[src/rtl/pagerank_noc_arbiter.sv]
// -----------------------------------------------------------------------------
// pagerank_noc_arbiter
//
// Shares the single page-value query path between the PageRank ant blocks.
// One requesting ant is granted at a time, round-robin from ptr. Its page id
// is presented to the owning ant, the owner's combinational reply is
// captured, and {value, page_id} is returned to the requester.
//
// Ports
//   clk          rising-edge clock
//   reset        synchronous, active-high
//   req_valid    per-ant request strobe
//   req_page     flattened page ids, ant i at [i*PW +: PW]
//   query        page id driven to the owning ant (QUERY and REPLY)
//   query_valid  one-hot owner select, zero when idle or out of range
//   reply_in     flattened owner replies, ant i at [i*WIDTH +: WIDTH]
//   response     registered {value, page_id}
//   resp_valid   one-hot, one-cycle strobe to the granted ant
//   busy         high whenever the FSM is not in IDLE
//   err          sticky out-of-range page flag
//   xfer_count   completed transactions, wraps at 16 bits
//   dbg_state    current FSM state (0 IDLE, 1 QUERY, 2 REPLY, 3 RESP)
//
// Handshake: an ant raises req_valid[i] with req_page held stable and keeps
// it high until it sees resp_valid[i]; it must drop the request no later than
// the cycle after resp_valid[i]. That one trailing cycle is masked so the
// stale request is not granted again; a request still high after it is a new
// request. req_valid/req_page are only looked at in IDLE.
// -----------------------------------------------------------------------------
module pagerank_noc_arbiter #(
    parameter int ANTS  = 4,
    parameter int N     = 16,
    parameter int WIDTH = 16,
    parameter int PW    = 6
) (
    input  logic                  clk,
    input  logic                  reset,
    input  logic [ANTS-1:0]       req_valid,
    input  logic [ANTS*PW-1:0]    req_page,
    output logic [PW-1:0]         query,
    output logic [ANTS-1:0]       query_valid,
    input  logic [ANTS*WIDTH-1:0] reply_in,
    output logic [WIDTH+PW-1:0]   response,
    output logic [ANTS-1:0]       resp_valid,
    output logic                  busy,
    output logic                  err,
    output logic [15:0]           xfer_count,
    output logic [1:0]            dbg_state
);

    localparam int AW = (ANTS > 1) ? $clog2(ANTS) : 1;
    localparam int NB = $clog2(N);
    // One bit wider than a page id so ANTS*N == 2^PW is representable.
    localparam logic [PW:0] PAGE_LIMIT = (PW+1)'(ANTS * N);

    typedef enum logic [1:0] {
        S_IDLE  = 2'd0,
        S_QUERY = 2'd1,
        S_REPLY = 2'd2,
        S_RESP  = 2'd3
    } state_t;

    state_t                 state_q, state_d;
    logic [AW-1:0]          grant_q, grant_d;
    logic [PW-1:0]          page_q, page_d;
    logic [AW-1:0]          owner_q, owner_d;
    logic [AW-1:0]          ptr_q, ptr_d;
    logic [AW-1:0]          last_grant_q, last_grant_d;
    logic                   hold_mask_q, hold_mask_d;
    logic                   err_q, err_d;
    logic [WIDTH+PW-1:0]    response_q, response_d;
    logic [15:0]            xfer_q, xfer_d;

    logic [ANTS-1:0]        masked_req;
    logic                   found;
    logic [AW-1:0]          pick;
    logic [AW-1:0]          cand;
    logic [PW-1:0]          sel_page;
    logic                   out_of_range;

    assign out_of_range = ({1'b0, page_q} >= PAGE_LIMIT);

    // Round-robin search starting at ptr; AW-bit addition wraps modulo ANTS
    // because ANTS is a power of two.
    always_comb begin
        masked_req = req_valid;
        if (hold_mask_q) begin
            masked_req[last_grant_q] = 1'b0;
        end
        found = 1'b0;
        pick  = '0;
        cand  = '0;
        for (int i = 0; i < ANTS; i++) begin
            cand = ptr_q + AW'(i);
            if (!found && masked_req[cand]) begin
                found = 1'b1;
                pick  = cand;
            end
        end
        sel_page = req_page[pick*PW +: PW];
    end

    always_comb begin
        state_d      = state_q;
        grant_d      = grant_q;
        page_d       = page_q;
        owner_d      = owner_q;
        ptr_d        = ptr_q;
        last_grant_d = last_grant_q;
        hold_mask_d  = hold_mask_q;
        err_d        = err_q;
        response_d   = response_q;
        xfer_d       = xfer_q;

        case (state_q)
            S_IDLE: begin
                // The stale-request mask only ever covers one IDLE cycle.
                hold_mask_d = 1'b0;
                if (found) begin
                    grant_d = pick;
                    page_d  = sel_page;
                    owner_d = sel_page[NB +: AW];
                    state_d = S_QUERY;
                end
            end
            S_QUERY: begin
                if (out_of_range) begin
                    err_d = 1'b1;
                end
                state_d = S_REPLY;
            end
            S_REPLY: begin
                // Capture straight into the response register so it holds
                // after RESP without a separate data register.
                response_d = {(out_of_range ? WIDTH'(0)
                                            : reply_in[owner_q*WIDTH +: WIDTH]),
                              page_q};
                state_d    = S_RESP;
            end
            S_RESP: begin
                ptr_d        = grant_q + AW'(1);
                last_grant_d = grant_q;
                hold_mask_d  = 1'b1;
                xfer_d       = xfer_q + 16'd1;
                state_d      = S_IDLE;
            end
            default: state_d = S_IDLE;
        endcase
    end

    always_ff @(posedge clk) begin
        if (reset) begin
            state_q      <= S_IDLE;
            grant_q      <= '0;
            page_q       <= '0;
            owner_q      <= '0;
            ptr_q        <= '0;
            last_grant_q <= '0;
            hold_mask_q  <= 1'b0;
            err_q        <= 1'b0;
            response_q   <= '0;
            xfer_q       <= '0;
        end else begin
            state_q      <= state_d;
            grant_q      <= grant_d;
            page_q       <= page_d;
            owner_q      <= owner_d;
            ptr_q        <= ptr_d;
            last_grant_q <= last_grant_d;
            hold_mask_q  <= hold_mask_d;
            err_q        <= err_d;
            response_q   <= response_d;
            xfer_q       <= xfer_d;
        end
    end

    // Outputs decode from registered state and latched fields only.
    always_comb begin
        query       = '0;
        query_valid = '0;
        resp_valid  = '0;
        if (state_q == S_QUERY || state_q == S_REPLY) begin
            query = page_q;
            if (!out_of_range) begin
                query_valid = ANTS'(1) << owner_q;
            end
        end
        if (state_q == S_RESP) begin
            resp_valid = ANTS'(1) << grant_q;
        end
    end

    assign busy       = (state_q != S_IDLE);
    assign err        = err_q;
    assign response   = response_q;
    assign xfer_count = xfer_q;
    assign dbg_state  = state_q;

endmodule

[config.mk]
export PLATFORM = ihp-sg13g2
export DESIGN_NAME = pagerank_noc_arbiter
export DESIGN_NICKNAME = d
export VERILOG_FILES = /design/src/rtl/pagerank_noc_arbiter.sv
export SDC_FILE = /design/constraint.sdc
export NUM_CORES = 1
export LEC_CHECK = 0
export BUFFER_PORTS_ARGS = -buffer_cell sg13g2_buf_4
export CORE_MARGIN = 35
export CORE_UTILIZATION = 25
export CTS_CLUSTER_DIAMETER = 50
export DETAILED_ROUTE_END_ITERATION = 8
export GPL_TIMING_DRIVEN = 0
export HOLD_SLACK_MARGIN = 0.15
export PLACE_DENSITY_LB_ADDON = 0.2
export SLEW_MARGIN = 20
export SYNTH_ARGS = -nofsm -noshare
export SYNTH_HDL_FRONTEND = slang
export SYNTH_SLANG_ARGS = --single-unit
export TNS_END_PERCENT = 1
[constraint.sdc]
create_clock -name clk -period 2.6 [get_ports clk]
set_input_delay 0.52 -clock clk [delete_from_list [all_inputs] [get_ports clk]]
set_output_delay 0.52 -clock clk [all_outputs]
set_load 0.005 [all_outputs]
== Word-level counts from Yosys, hierarchy flattened ==
Index checks and enable logic that the tools add are counted.
Storage, ports and cells
  flip-flop bits (word level): 55
  memories: 0
  input bits: 94
  bits in writable memories: 0
  latch bits: 0
  ROM bits: 0
  word-level logic and storage cells: 68
  output and inout bits: 56
Operators by class
  reductions and logical operators: 12
  eq/ne operators: 4
  muxes and demuxes: 25
  bitwise gates (word level): 2
  magnitude comparators: 6
  shift operators: 4
  div/mod/pow operators: 0
  multipliers: 1
  $add $sub $neg: 5
Operators by type and width (count)
  $shiftx 64x7->16: 1
  $shiftx 24x6->6: 1
  $add 16x1->16 const B: 1
  $lt 2x3->1 const B: 5
  $mux 4: 3
  $mux 2: 5
  $mux 1: 9
  $bmux 1 s2: 4
  $pmux 2 s4: 1
  $shl 1x2->4 const A: 2
  $mux 6: 1
  $add 2x1->2 const B: 2
  $add 2x2->2 const B: 2
  $and 4x4->4: 1
  $eq 2x2->1 const B: 2
  $logic_and 1x1->1: 4
  $mul 2x2->4 const B: 1
  $not 4->4: 1
  $reduce_bool 2->1: 2
  $logic_not 1->1: 3
  $demux 1 s2: 1
  $eq 2x1->1 const B: 1
  $ge 2x1->1 const B: 1
  $logic_not 2->1: 1
  other kinds (4): 4

== Depth between registers and ports, before layout ==
Gate-level depths: netlist of the first run.
  word-level depth: 21
  depth in mapped cells: 9
  mapped depth without buffers: 6

== Least setup slack after synthesis of the first run ==
No wires, ideal clock.
  kind: input-to-reg
  from: input port req_valid[0]
  to: register page_q[5]
  setup slack: 1.168 ns
  stages: 7
  data required time: 2.479 ns
  arrival time: 1.311 ns
  path buffers: 2
  setup time: 0.121 ns
  cells stage by stage: and3_1 -> a221oi_1 -> buf_4 -> buf_2 -> a21o_1 -> a221oi_1 -> or3_1
Between the ends
  cells in the longest elaborated chain, start to end: 16
  elaborated cells on any way between the ends: 27
  classes of those cells: 1 x mul; 1 x shift; 17 x mux; 1 x bitwise; 7 x reduce/logical
RTL lines
  from (decl): line 38  | input logic [ANTS-1:0] req_valid,
  $and 4x4->4 (no line)
  $mux 4 *: line 87  | if (hold_mask_q) begin
  $bmux 1 s2: line 95  | if (!found && masked_req[cand]) begin
  $mux 1 (implied by the code): line 95
  $mux 1: line 95
  $logic_not 1->1: line 95
  $logic_and 1x1->1: line 95
  $mux 1: line 95
  $logic_not 1->1: line 95
  $logic_and 1x1->1: line 95
  $mux 1: line 95
  $logic_not 1->1: line 95
  $logic_and 1x1->1: line 95
  $mux 2: line 95
  $mul 2x2->4: line 100  | sel_page = req_page[pick*PW +: PW];
  $shiftx 24x6->6: line 100
  to (signal assigned): line 166  | page_q <= page_d;
  to (decl): line 65  | logic [PW-1:0] page_q, page_d;
Mark *: on every way between the ends. The rest lies on a longest branch, timed or not. The select of a mux whose other input is x is not followed.
A chain may end at the register's enable or synchronous reset.

== Worst setup path after layout of the first run ==
  from: register state_q[1] (netlist: dbg_state[1])
  to: output port resp_valid[2]
Between the ends
  cells in the longest elaborated chain, start to end: 2
RTL lines
  from (decl): line 63  | state_t state_q, state_d;
  from (signal assigned): line 164  | state_q <= state_d;
  $eq 2x2->1: line 188  | if (state_q == S_RESP) begin
  $mux 4: line 188
  to (decl): line 44  | output logic [ANTS-1:0] resp_valid,
Every way passes these cells.

==> results of run 1 <==
[cell usage in the layout, fill, tap and decap left out, types with 6 or more instances in the layout]
cell      instances
o21ai_1           7
nor2_1           26
a21o_1           15
and2_1           15
buf_1            37
nand2_1          61
xor2_1           13
a221oi_1         15
buf_4           149
buf_8            12
dfrbpq_1         53
or3_1             6
tiehi            53
a21oi_1          29
inv_1            20
buf_2             7
mux4_1           16
nor3_1            8
nand3_1          19
[worst max-delay path: cells and delay by family (launching register included)]
| kind | cells | cell delay, ns |
|---|---|---|
| and+or+nand+nor | 3 | 0.44 |
| buffers and inverters | 5 | 0.65 |
| DFF | 1 | 0.23 |
[flip-flops by register name, indices dropped and copies added (netlist names)]
register	count
response	22
xfer_count	16
page_q	6
dbg_state	2
grant_q	2
last_grant_q	2
ptr_q	2
hold_mask_q	1
[power groups by stage]
stage	clock network (µW)	logic, µW	registers (µW)
2_1_floorplan	0	233	1190
3_3_place_gp	0	425	1190
3_5_place_dp	0	441	1190
4_1_cts	482	445	1180
5_1_grt	509	479	1190
6_report	464	439	1180
[metal layers]
layer / wire (µm) / vias up / track usage
Metal1: - / 1734 / -
Metal2: 8775 / 1453 / 0.1037
Metal3: 10600 / 22 / 0.09738
Metal4: 68 / 0 / 0
Metal5: 0 / - / 0
[layout make-up]
cell class                 count  area, µm²  area share
buffer                        28      310.3     0.03467
multi-input combinational    264       3028      0.3384
tie                           54      391.9     0.04380
clock buffer                   9      212.3     0.02372
timing repair buffer         169       2301      0.2571
inverter                      17      92.53     0.01034
sequential                    53       2596      0.2901
clock inverter                 3      16.33    0.001825
[path summary, 6_finish.rpt]
check	from	endpoint	slack, ns	cells past startpoint
setup / recovery	dbg_state[1]	resp_valid[2]	0.59	8
hold / removal	response[13]	response[13]	0.30	2
setup reg to reg	dbg_state[1]	xfer_count[15]	0.65	11
hold reg to reg	response[13]	response[13]	0.30	2
[through the flow]
stage / hold slack (ns) / area (µm²) / total power (µW)
finish: 0.3026 / 8949 / 2086
global route: 0.3241 / 8949 / 2173
CTS: 0.3027 / 8949 / 2109
detailed placement: 0.2932 / 8720 / 1635
global placement: 0.2905 / 8568 / 1617
floorplan: 0.2811 / 6419 / 1420
[cells by family after synthesis]
family,synth area share
and+or+nand+nor,0.2270
AOI/OAI and AO/OA,0.1240
muxes,0.1069
DFF,0.4297
other,0.002402
buffers and inverters,0.06667
xor gates and xnor gates,0.04324
==> impl_summary.md, run 1 <==
Placed design
The number of cells in the design after placement is 585. In this run the tool buffered the top-level ports with 148 buffer cells. The total half-perimeter wirelength after legalization and detailed placement is 17010 µm. The final estimated routing congestion in global placement is 0.6022. The pre-CTS worst setup slack is 0.6506 ns.

Worst setup path
The data arrival time at the worst-slack endpoint is 1.49 ns. The nature of the critical path startpoint is a flop. On the critical path, the stage with the largest delay is an instance of dfrbpq_1.

The largest single stage delay on the critical path is 0.23 ns. The required time at the endpoint of the critical path is 2.08 ns. Walking the worst path, the cells encountered are buf_16 > buf_1 > and2_2 > buf_8 > buf_1 > nand2_1 > nor2_1 > buf_4. The peak fanout along the critical path is 8. The most numerous cell on the critical path is buf_1. The critical path class is reg2out. The critical path capture point type is an output port.

Logic synthesis
Yosys attributes the largest share of cell area to dfrbpq_1 43%, mux4_1 10%, nand2_1 7.3%. The cell taking the most area after synthesis is dfrbpq_1. In the post-synthesis netlist, the cell with the most instances is nand2_1. The synthesized area per cell is 16.60 µm². The synthesized netlist occupies a cell area of 0.006042 mm².

The number of different library cells used by synthesis comes to 34. The synthesized design contains 53 register bits. The count of synthesis-stage warnings from yosys is 1. Of the post-synthesis cell area, the dominant cell type holds 0.4297. Counting every instance in the synthesized netlist gives 364. The commonest cells after synthesis are 61 x nand2_1, 53 x dfrbpq_1, 29 x a21oi_1, 26 x nor2_1, 19 x nand3_1. The share of the Yosys chip area taken by registers is 0.4297.

The flip-flop cell with the highest count after synthesis is dfrbpq_1.

Power
The part of the power in the clock network is 0.223. VDD sags by at most 8.392 mV. Of the total power, combinational logic draws 0.211.

The share of total power dissipated in sequential elements is 0.567. Power spread over the standard cell area amounts to 233.1 mW/mm². In this run the static leakage power is 0.9636 µW.

The reported net switching power is 414.4 µW. The net switching share of the total power is 0.1987. The cell-internal power is 1670 µW.

Route
The number of search-and-repair iterations in the first detailed-routing pass is 4. Dividing the detail-routed wire length by the instance count gives 32.57 µm. The number of violations reported at the end of detailed-routing iteration 0 is 76. In the routed layout, each cell is associated on average with a via count of 5.375. For this block, the routed nets add up to 19450 µm of wire. The routed via count is 3209. In the routed design, unresolved DRC markers number 0. The number of antenna-violating nets in the routed design is 0.

Run
The max capacitance violation total is 0.

Clock tree
The tree is rooted in a buf_8. The number of post-CTS setup repair buffers is 0. The number of clock buffers added by TritonCTS is 9. The longest clock path from root to sink contains 2 buffers. After clock tree synthesis, the clock-pin slew on the worst setup and hold paths is 0.03 ns.

The clock drives 53 sinks. The count of instances resized after the clock tree is built is 0. Buffers inserted to repair hold after CTS numbered 0.

The clock latency on the worst-skew pair is 0.18 ns. The TritonCTS clock tree is built. The clock tree synthesis step divided the H-tree into 3 levels.

Timing
In this run the tightest slew margin relative to its limit is 0.8348. The total setup violations reported at the end of the flow is 0. Setup slack on the critical path of the routed design comes to 0.5909 ns. The number of hold-slack violations in the final timing report came to 0. The clock skew after layout is 0.002667 ns. The post-route minimum period is 2.009 ns. The count of final max-slew check failures was 0. Derived from the worst setup path, the maximum achievable clock frequency is 497.7 MHz. The final total negative setup slack is 0 ns. The max-fanout violation count is 0. Setup repair after global routing left no endpoint under its margin. The actual slew at the worst max-slew pin is 0.4142 ns. Dividing the final minimum period by the clock period gives 0.7727.

Floorplanning
The top-level I/O count is 150. The inserted tap cell count is 0. The die width is 225.5 µm.

The placement row count is 40. The area of the core is 0.02344 mm². The vertical extent of the die is 225.5 µm.

For this configuration, the core starts out at a cell density of 0.2577. The total die area is 0.05083 mm².

Global route
The via count of the first global-routing pass is 3466. The first-pass GRT wire length is 27810 µm. The largest net degree at the start of global routing is 9. The initial antenna violation count is 0. Global routing finished with a remaining overflow of 0. Across every metal layer, demand over resource in global routing totals 0.05024.

Finish
For this run, the post-layout net count is 690. The share of cells above drive strength 1 is 0.2898. The finished layout holds 597 standard cells, fillers aside. The number of antenna repair diodes is 0. Relative to the synthesized area, the layout overhead comes to 48.11%. The final-layout fill cell count is 1497. The core occupancy in the finished layout is 0.3817.

Hold path
In this run the worst hold path is classified as reg2reg.

Outcome
The run finished with clean final reports.
(Power assumes the default switching activity.)
==> run 2, diff against run 1 <==
clock period = 1.9 ns   (was 2.6 ns; I/O delays follow)
==> run 2 against run 1 <==
Against the previous run: worst hold slack hardly changed; critical path depth increased by 3; power rose by 37%; highest routed layer unchanged; largest cell class unchanged; clock skew shrank 0.00078 ns; first-iteration DRC count is 3.9% higher.
==> impl_summary.md, run 2 (synthesis results as in run 1) <==
Outcome
The run finished with clean final reports.

Floorplanning
The placement row count is 40. The die width is 225.5 µm. The flow inserted 0 tap cells. The initial cell density of the core is 0.2577. The die covers 0.05083 mm². In this run the count of I/O pins placed on the die edge is 150. The core region is 0.02344 mm². The vertical extent of the die is 225.5 µm.

Run
The tool flagged a number of max-cap violations equal to 0.

Timing
Setup repair after global routing left no endpoint under its margin. The clock skew after layout is 0.001890 ns. The actual slew at the worst max-slew pin is 0.4140 ns. After routing, the total negative slack on setup checks comes to 0 ns. The number of hold-slack violations in the final timing report is 0. The ratio of final minimum period to clock period is 0.9215. Across all setup checks in the final design, the least slack found is 0.1492 ns. The count of final max-slew check failures was 0. Counting I/O delays and the setup requirement, the final critical path takes 1.751 ns.

The max-fanout violation count is 0. Setup violations remaining at the end of the flow were counted as 0. The highest clock rate is 571.2 MHz. The worst slew margin relative to its limit is 0.8349. The final hold slack is 0.3026 ns.

Clock tree
In this run the clock root is driven by a buf_8. Clock tree synthesis inserted a total of 9 buffers. The hold buffer count at cts is 0. The buffer levels on the longest clock path is 2.

The clock transition at the register clock pins on the worst setup and hold paths after CTS is 0.03 ns. CTS built an H-tree with a depth of 3. The TritonCTS clock tree is built. The clock latency on the worst-skew pair is 0.18 ns. The count of clock tree sinks is 53.

Worst setup path
The kind of cell adding the most delay to the critical path is simple AND/OR/NAND/NOR gates. The biggest cell delay along the critical path is 0.23 ns. The worst flop-to-flop path endpoint is xfer_count[15]. Among all stages on the critical path, the largest delay is contributed by dfrbpq_1. The critical path capture point type is a flop.

Data on the critical path is required at its endpoint by 1.97 ns. STA classifies the critical path startpoint as a flop. Data on the critical path arrives at its endpoint at 1.82 ns. The register-to-register path setup slack is 0.15 ns.

The combined buffer and inverter count along the critical path is 5. The critical path is of the reg2reg type. Of all nets on the critical path, the largest fanout is 8. Traced cell by cell, the critical path runs through buf_16 > buf_2 > and2_2 > buf_8 > buf_2 > and4_1 > buf_8 > and4_2 > nand4_1 > nor3_1 > a21o_1. The worst register-to-register path begins at dbg_state[1]. The worst-case reg-to-reg path depth is 11.

Route
The number of violations reported at the end of detailed-routing iteration 0 is 79. For this run, design rule violations remaining after detail routing come to 0. For this run, the detailed router's first-pass iteration total came to 4. After detailed routing, the average wire length per cell comes to 32.55 µm. The routed via count is 3247. The ratio of routed vias to standard cells is 5.430. The detail route stage leaves a number of antenna-violating nets equal to 0. The Metal3 wire length is 10640 µm. In the detailed route, the total length drawn on Metal4 is 56 µm. After detailed routing, the total wire length is 19460 µm.

The wire length the detailed router placed on Metal2 is 8768 µm.

Finish
The flip-flop count of the largest register after layout is 22. In the layout the commonest cells are 149 x buf_4, 61 x nand2_1, 53 x dfrbpq_1, 53 x tiehi, 35 x buf_1. The area growth from synthesis to layout is 48.32%. The area occupied by multi-input gates is 0.003028 mm². The final-layout fill cell count is 1503. Of the cells placed in the final design, the portion with a size suffix greater than 1 is 0.2943. The core occupancy in the finished layout is 0.3823.

Leaving out fill and tap cells, the most frequent cell in the layout is buf_4. The number of nets in the layout is 691. The flip-flop and latch area is 0.002596 mm².

The final instance area is 0.008961 mm². The number of antenna repair diodes is 0.

Global route
The initial antenna violation count is 0. The first global-routing pass estimated 27840 µm of wire. The total track usage is 0.05026. The via count of the first global-routing pass came to 3461. Entering global routing, the biggest net connects 9 pins. The overflow left after global routing is 0.

Placed design
The congestion estimate from routability-driven global placement came to 0.6022. The HPWL after detailed placement is 17010 µm. The number of input and output port buffers inserted is 148.

The placed standard-cell area is 0.008720 mm². Timing analysis after detailed placement gives a worst setup slack of -0.04944 ns.

Hold path
The path class of the tightest hold or removal check is reg2reg. For hold timing, the worst endpoint is response[13]. In this run the most critical hold path is launched from response[13]. The worst hold path was traced through 2 stages.

Power
The worst voltage drop across the vdd grid is 11.48 mV. For this design the static power due to leakage is 0.9620 µW. The power per cell area is 318.3 mW/mm².
-- run 2: cell types whose count changed in the layout (fill, tap and decap cells not counted) --
cell / previous run / this run
buf_2: 7 / 10
buf_1: 37 / 35
-- run 2: repair_timing --
item                                    4_1_cts  5_1_grt
endpoints found under the setup margin        2        2
gates cloned                                  0        0
resized for setup                             2        1
pin swaps                                     0        1
setup buffers                                 0        1
-- run 2: layout make-up --
cell class	count	area share
Clock inverter	3	0.001822
Clock buffer	9	0.02369
Tie cell	54	0.04373
Multi-Input combinational cell	264	0.3379
Sequential cell	53	0.2897
Inverter	17	0.01033
Buffer	28	0.03462
Timing Repair Buffer	170	0.2581
-- run 2: how the worst max path moves through the flow --
stage | start | endpoint | slack (ns) | depth (start not counted)
5_1_grt | dbg_state[1] | xfer_count[15] | 0.01 | 11
3_5_place_dp | dbg_state[1] | xfer_count[15] | -0.05 | 11
4_1_cts | dbg_state[1] | xfer_count[15] | 0.02 | 11
3_3_place_gp | req_valid[0] | page_q[3] | 0.37 | 8
2_1_floorplan | dbg_state[1] | xfer_count[15] | 0.53 | 9
6_report | dbg_state[1] | xfer_count[15] | 0.15 | 11
-- run 2: worst register-to-register path: stages, from the launching register on --
cell and delay (ns):
dfrbpq_1 0.23, buf_16 0.10, buf_2 0.13, and2_2 0.14, buf_8 0.07, buf_2 0.12, and4_1 0.21, buf_8 0.10
and4_2 0.21, nand4_1 0.13, nor3_1 0.11, a21o_1 0.09
-- run 2: report_power, final --
part	internal [µW]	switching, µW
Sequential	1590	28.4
Combinational	344	257
Clock	353	279
Total	2290	565
-- run 2: through the flow --
| stage | power, µW | instances |
|---|---|---|
| final | 2853 | 598 |
| after global placement | 2212 | 564 |
| after CTS | 2887 | 597 |
| after global routing | 2975 | 598 |
| after floorplan | 1944 | 416 |
| after detailed placement | 2237 | 585 |
-- run 2: routing by layer --
metal   up-vias  share of wire  GRT usage
Metal1     1738              -          -
Metal4        0         0.0029          0
Metal3       24           0.55    0.09738
Metal2     1485           0.45     0.1038
Metal5        -              0          0
==> run 3, diff against run 2 <==
PLACE_DENSITY = 0.57   (was default)
PLACE_DENSITY_LB_ADDON = default   (was 0.2)
==> run 3 against run 2 <==
Against the previous run: clock skew is essentially flat; sequential share of layout area barely moved; cell area barely moved; clock power about the same; critical path depth unchanged; via count down 1.2%; combinational power about the same; non-clock buffer count down 1; global-route usage barely moved; power hardly changed; worst hold slack worse by 0.0022 ns; critical endpoint unchanged.
==> impl_summary.md, run 3 (synthesis results as in run 1) <==
Outcome
The run finished with clean final reports.

Placed design
In this run, placement finished with an instance count of 585. The total half-perimeter wirelength after legalization and detailed placement is 17030 µm. During placement, the flow inserted port buffers numbering 148. The congestion estimate from routability-driven global placement came to 0.5907. The pre-CTS worst setup slack is -0.06866 ns.

Finish
The post-synthesis to final-layout area growth is 48.20%. The final-layout fill cell count is 1517. The share of cells above drive strength 1 is 0.2948. The number of cells in the finished layout apart from fillers is 597.

The final layout contains 690 nets. In the layout the commonest cells are 149 x buf_4, 61 x nand2_1, 53 x dfrbpq_1, 53 x tiehi, 34 x buf_1. The flip-flop count of the largest register after layout is 22. The library cell used most frequently in the layout, excluding fill and tap cells, is buf_4.

The repair_antennas step left the layout with diodes totalling 0.

Timing
The max-fanout violation count is 0. In the finished design, the share of the clock period the worst path needs comes to 0.9337. After layout, the worst setup slack is 0.1260 ns. The number of hold-slack violations in the final timing report is 0. The total setup violations reported at the end of the flow is 0.

The highest clock rate is 563.7 MHz. The count of final max-slew check failures is 0. The final total negative setup slack is 0 ns. The actual slew at the worst max-slew pin is 0.4224 ns. The worst slew margin relative to its limit is 0.8315. The post-route minimum period is 1.774 ns. Setup repair after global routing left no endpoint under its margin.

The clock skew after layout is 0.002303 ns.

Clock tree
The hold buffer count at cts is 0. The number of post-CTS setup repair buffers is 0. The clock latency on the worst-skew pair is 0.18 ns. Clock tree synthesis selected as its root buffer the cell buf_8. The total CTS buffers is 9.

The clock transition at the register clock pins on the worst setup and hold paths after CTS is 0.03 ns. The TritonCTS clock tree is built. CTS saw 53 sinks.

The depth of the CTS H-tree is 3. The buffer levels on the longest clock path is 2.

Route
Dividing the detail-routed via count by the number of cells gives 5.375. Detailed routing inserted a total of 3209 vias. The number of antenna-violating nets in the routed design is 0.

The detailed-route DRC error count is 0. The average wire length per cell after detail routing is 32.79 µm. The total detailed-routing wirelength is 19570 µm.

The first detailed-routing pass took 4 iterations. The number of violations reported at the end of detailed-routing iteration 0 is 135. Detailed routing placed a total of 9547 µm of wire on Metal3. In the detailed route, the total length drawn on Metal4 is 68 µm. The wire length the detailed router placed on Metal2 is 9956 µm.

Run
The max capacitance violation total is 0.

Floorplanning
The top-level I/O count is 150. For this configuration, the core starts out at a cell density of 0.2577. The area of the core is 0.02344 mm². The floorplan step set the die width to 225.5 µm. The floorplan has 40 rows. The floorplan step set the die height to 225.5 µm. The floorplan step defined a die boundary enclosing 0.05083 mm². The inserted tap cell count is 0.

Power
The internal power of the cells totals 2287 µW. Of the total power, the share spent switching nets is 0.1973. Of the total power, the clock network draws 0.222. The analysis attributes to cell leakage a power of 0.9607 µW. The power per cell area is 318.3 mW/mm². Of the total power, combinational logic draws 0.210. The worst voltage drop across the vdd grid is 10.67 mV. In this run the power spent charging and discharging nets is 562.4 µW. The share of total power dissipated in sequential elements is 0.568.

Global route
The initial antenna violation count is 0. The overflow left after global routing is 0. The total track usage is 0.05061. The via count of the first global-routing pass was 3459.

The first global-routing pass estimated 27990 µm of wire. The largest net degree at the start of global routing is 9.

Worst setup path
The register-to-register path setup slack is 0.13 ns. The biggest cell delay along the critical path is 0.23 ns. The data arrival time at the worst-slack endpoint is 1.84 ns. The worst setup path is of the reg2reg kind. In this run the worst path has a maximum fanout of 8. The critical path capture point type is a flop. Traced cell by cell, the critical path runs through buf_16 > buf_2 > and2_2 > buf_8 > buf_2 > and4_1 > buf_8 > and4_2 > nand4_1 > nor3_1 > a21o_1.

The slowest library cell on the worst path is dfrbpq_1. The nature of the critical path startpoint is a flop. STA puts the critical path data required time at 1.96 ns.

Hold path
The worst min-delay path class is reg2reg.
-- run 3: per-layer routing --
metal	part of all wire	global-route usage
Metal2	0.51	0.1177
Metal3	0.49	0.08748
Metal4	0.0035	0
Metal5	0	0
-- run 3: worst paths after layout --
check / from / endpoint / cells after the start
worst max-delay path: dbg_state[1] / xfer_count[15] / 11
worst min-delay path: response[2] / response[2] / 2
worst max register to register: dbg_state[1] / xfer_count[15] / 11
worst min register to register: response[2] / response[2] / 2
-- run 3: final cells by class --
class	instances	area, µm²	area share
Timing Repair Buffer	169	2306	0.2575
Sequential cell	53	2596	0.2900
Clock inverter	3	16.33	0.001824
Tie cell	54	391.9	0.04377
Multi-Input combinational cell	264	3028	0.3382
Clock buffer	9	212.3	0.02371
Inverter	17	92.53	0.01033
Buffer	28	310.3	0.03465
-- run 3: metrics by stage --
stage / hold WS, ns / power [µW] / area [µm²] / util
after floorplan: 0.2811 / 1944 / 6419 / -
after global placement: 0.2898 / 2207 / 8568 / 0.3655
after detailed placement: 0.2927 / 2234 / 8720 / 0.3720
after CTS: 0.3028 / 2884 / 8952 / 0.3819
after global routing: 0.3177 / 2973 / 8954 / 0.3820
final: 0.3004 / 2850 / 8954 / 0.3820
-- run 3: worst max-delay path: cells and delay by family (launching register included) --
| kind | cells | cell delay (ns) |
|---|---|---|
| AND/OR/NAND/NOR | 5 | 0.82 |
| flip-flops | 1 | 0.23 |
| AO/OA/AOI/OAI | 1 | 0.09 |
| buffers and inverters | 5 | 0.51 |
-- run 3: repair_timing --
action                                  CTS  global route
gates resized for setup                   2             1
gates cloned                              0             0
endpoints found under the setup margin    1             2
pin swaps                                 0             1
-- run 3: power groups by stage --
stage / logic (µW) / registers [µW] / clock network [µW]
floorplan: 319 / 1620 / 0
global placement: 577 / 1630 / 0
detailed placement: 601 / 1630 / 0
CTS: 607 / 1620 / 659
global route: 652 / 1620 / 699
finish: 599 / 1620 / 634
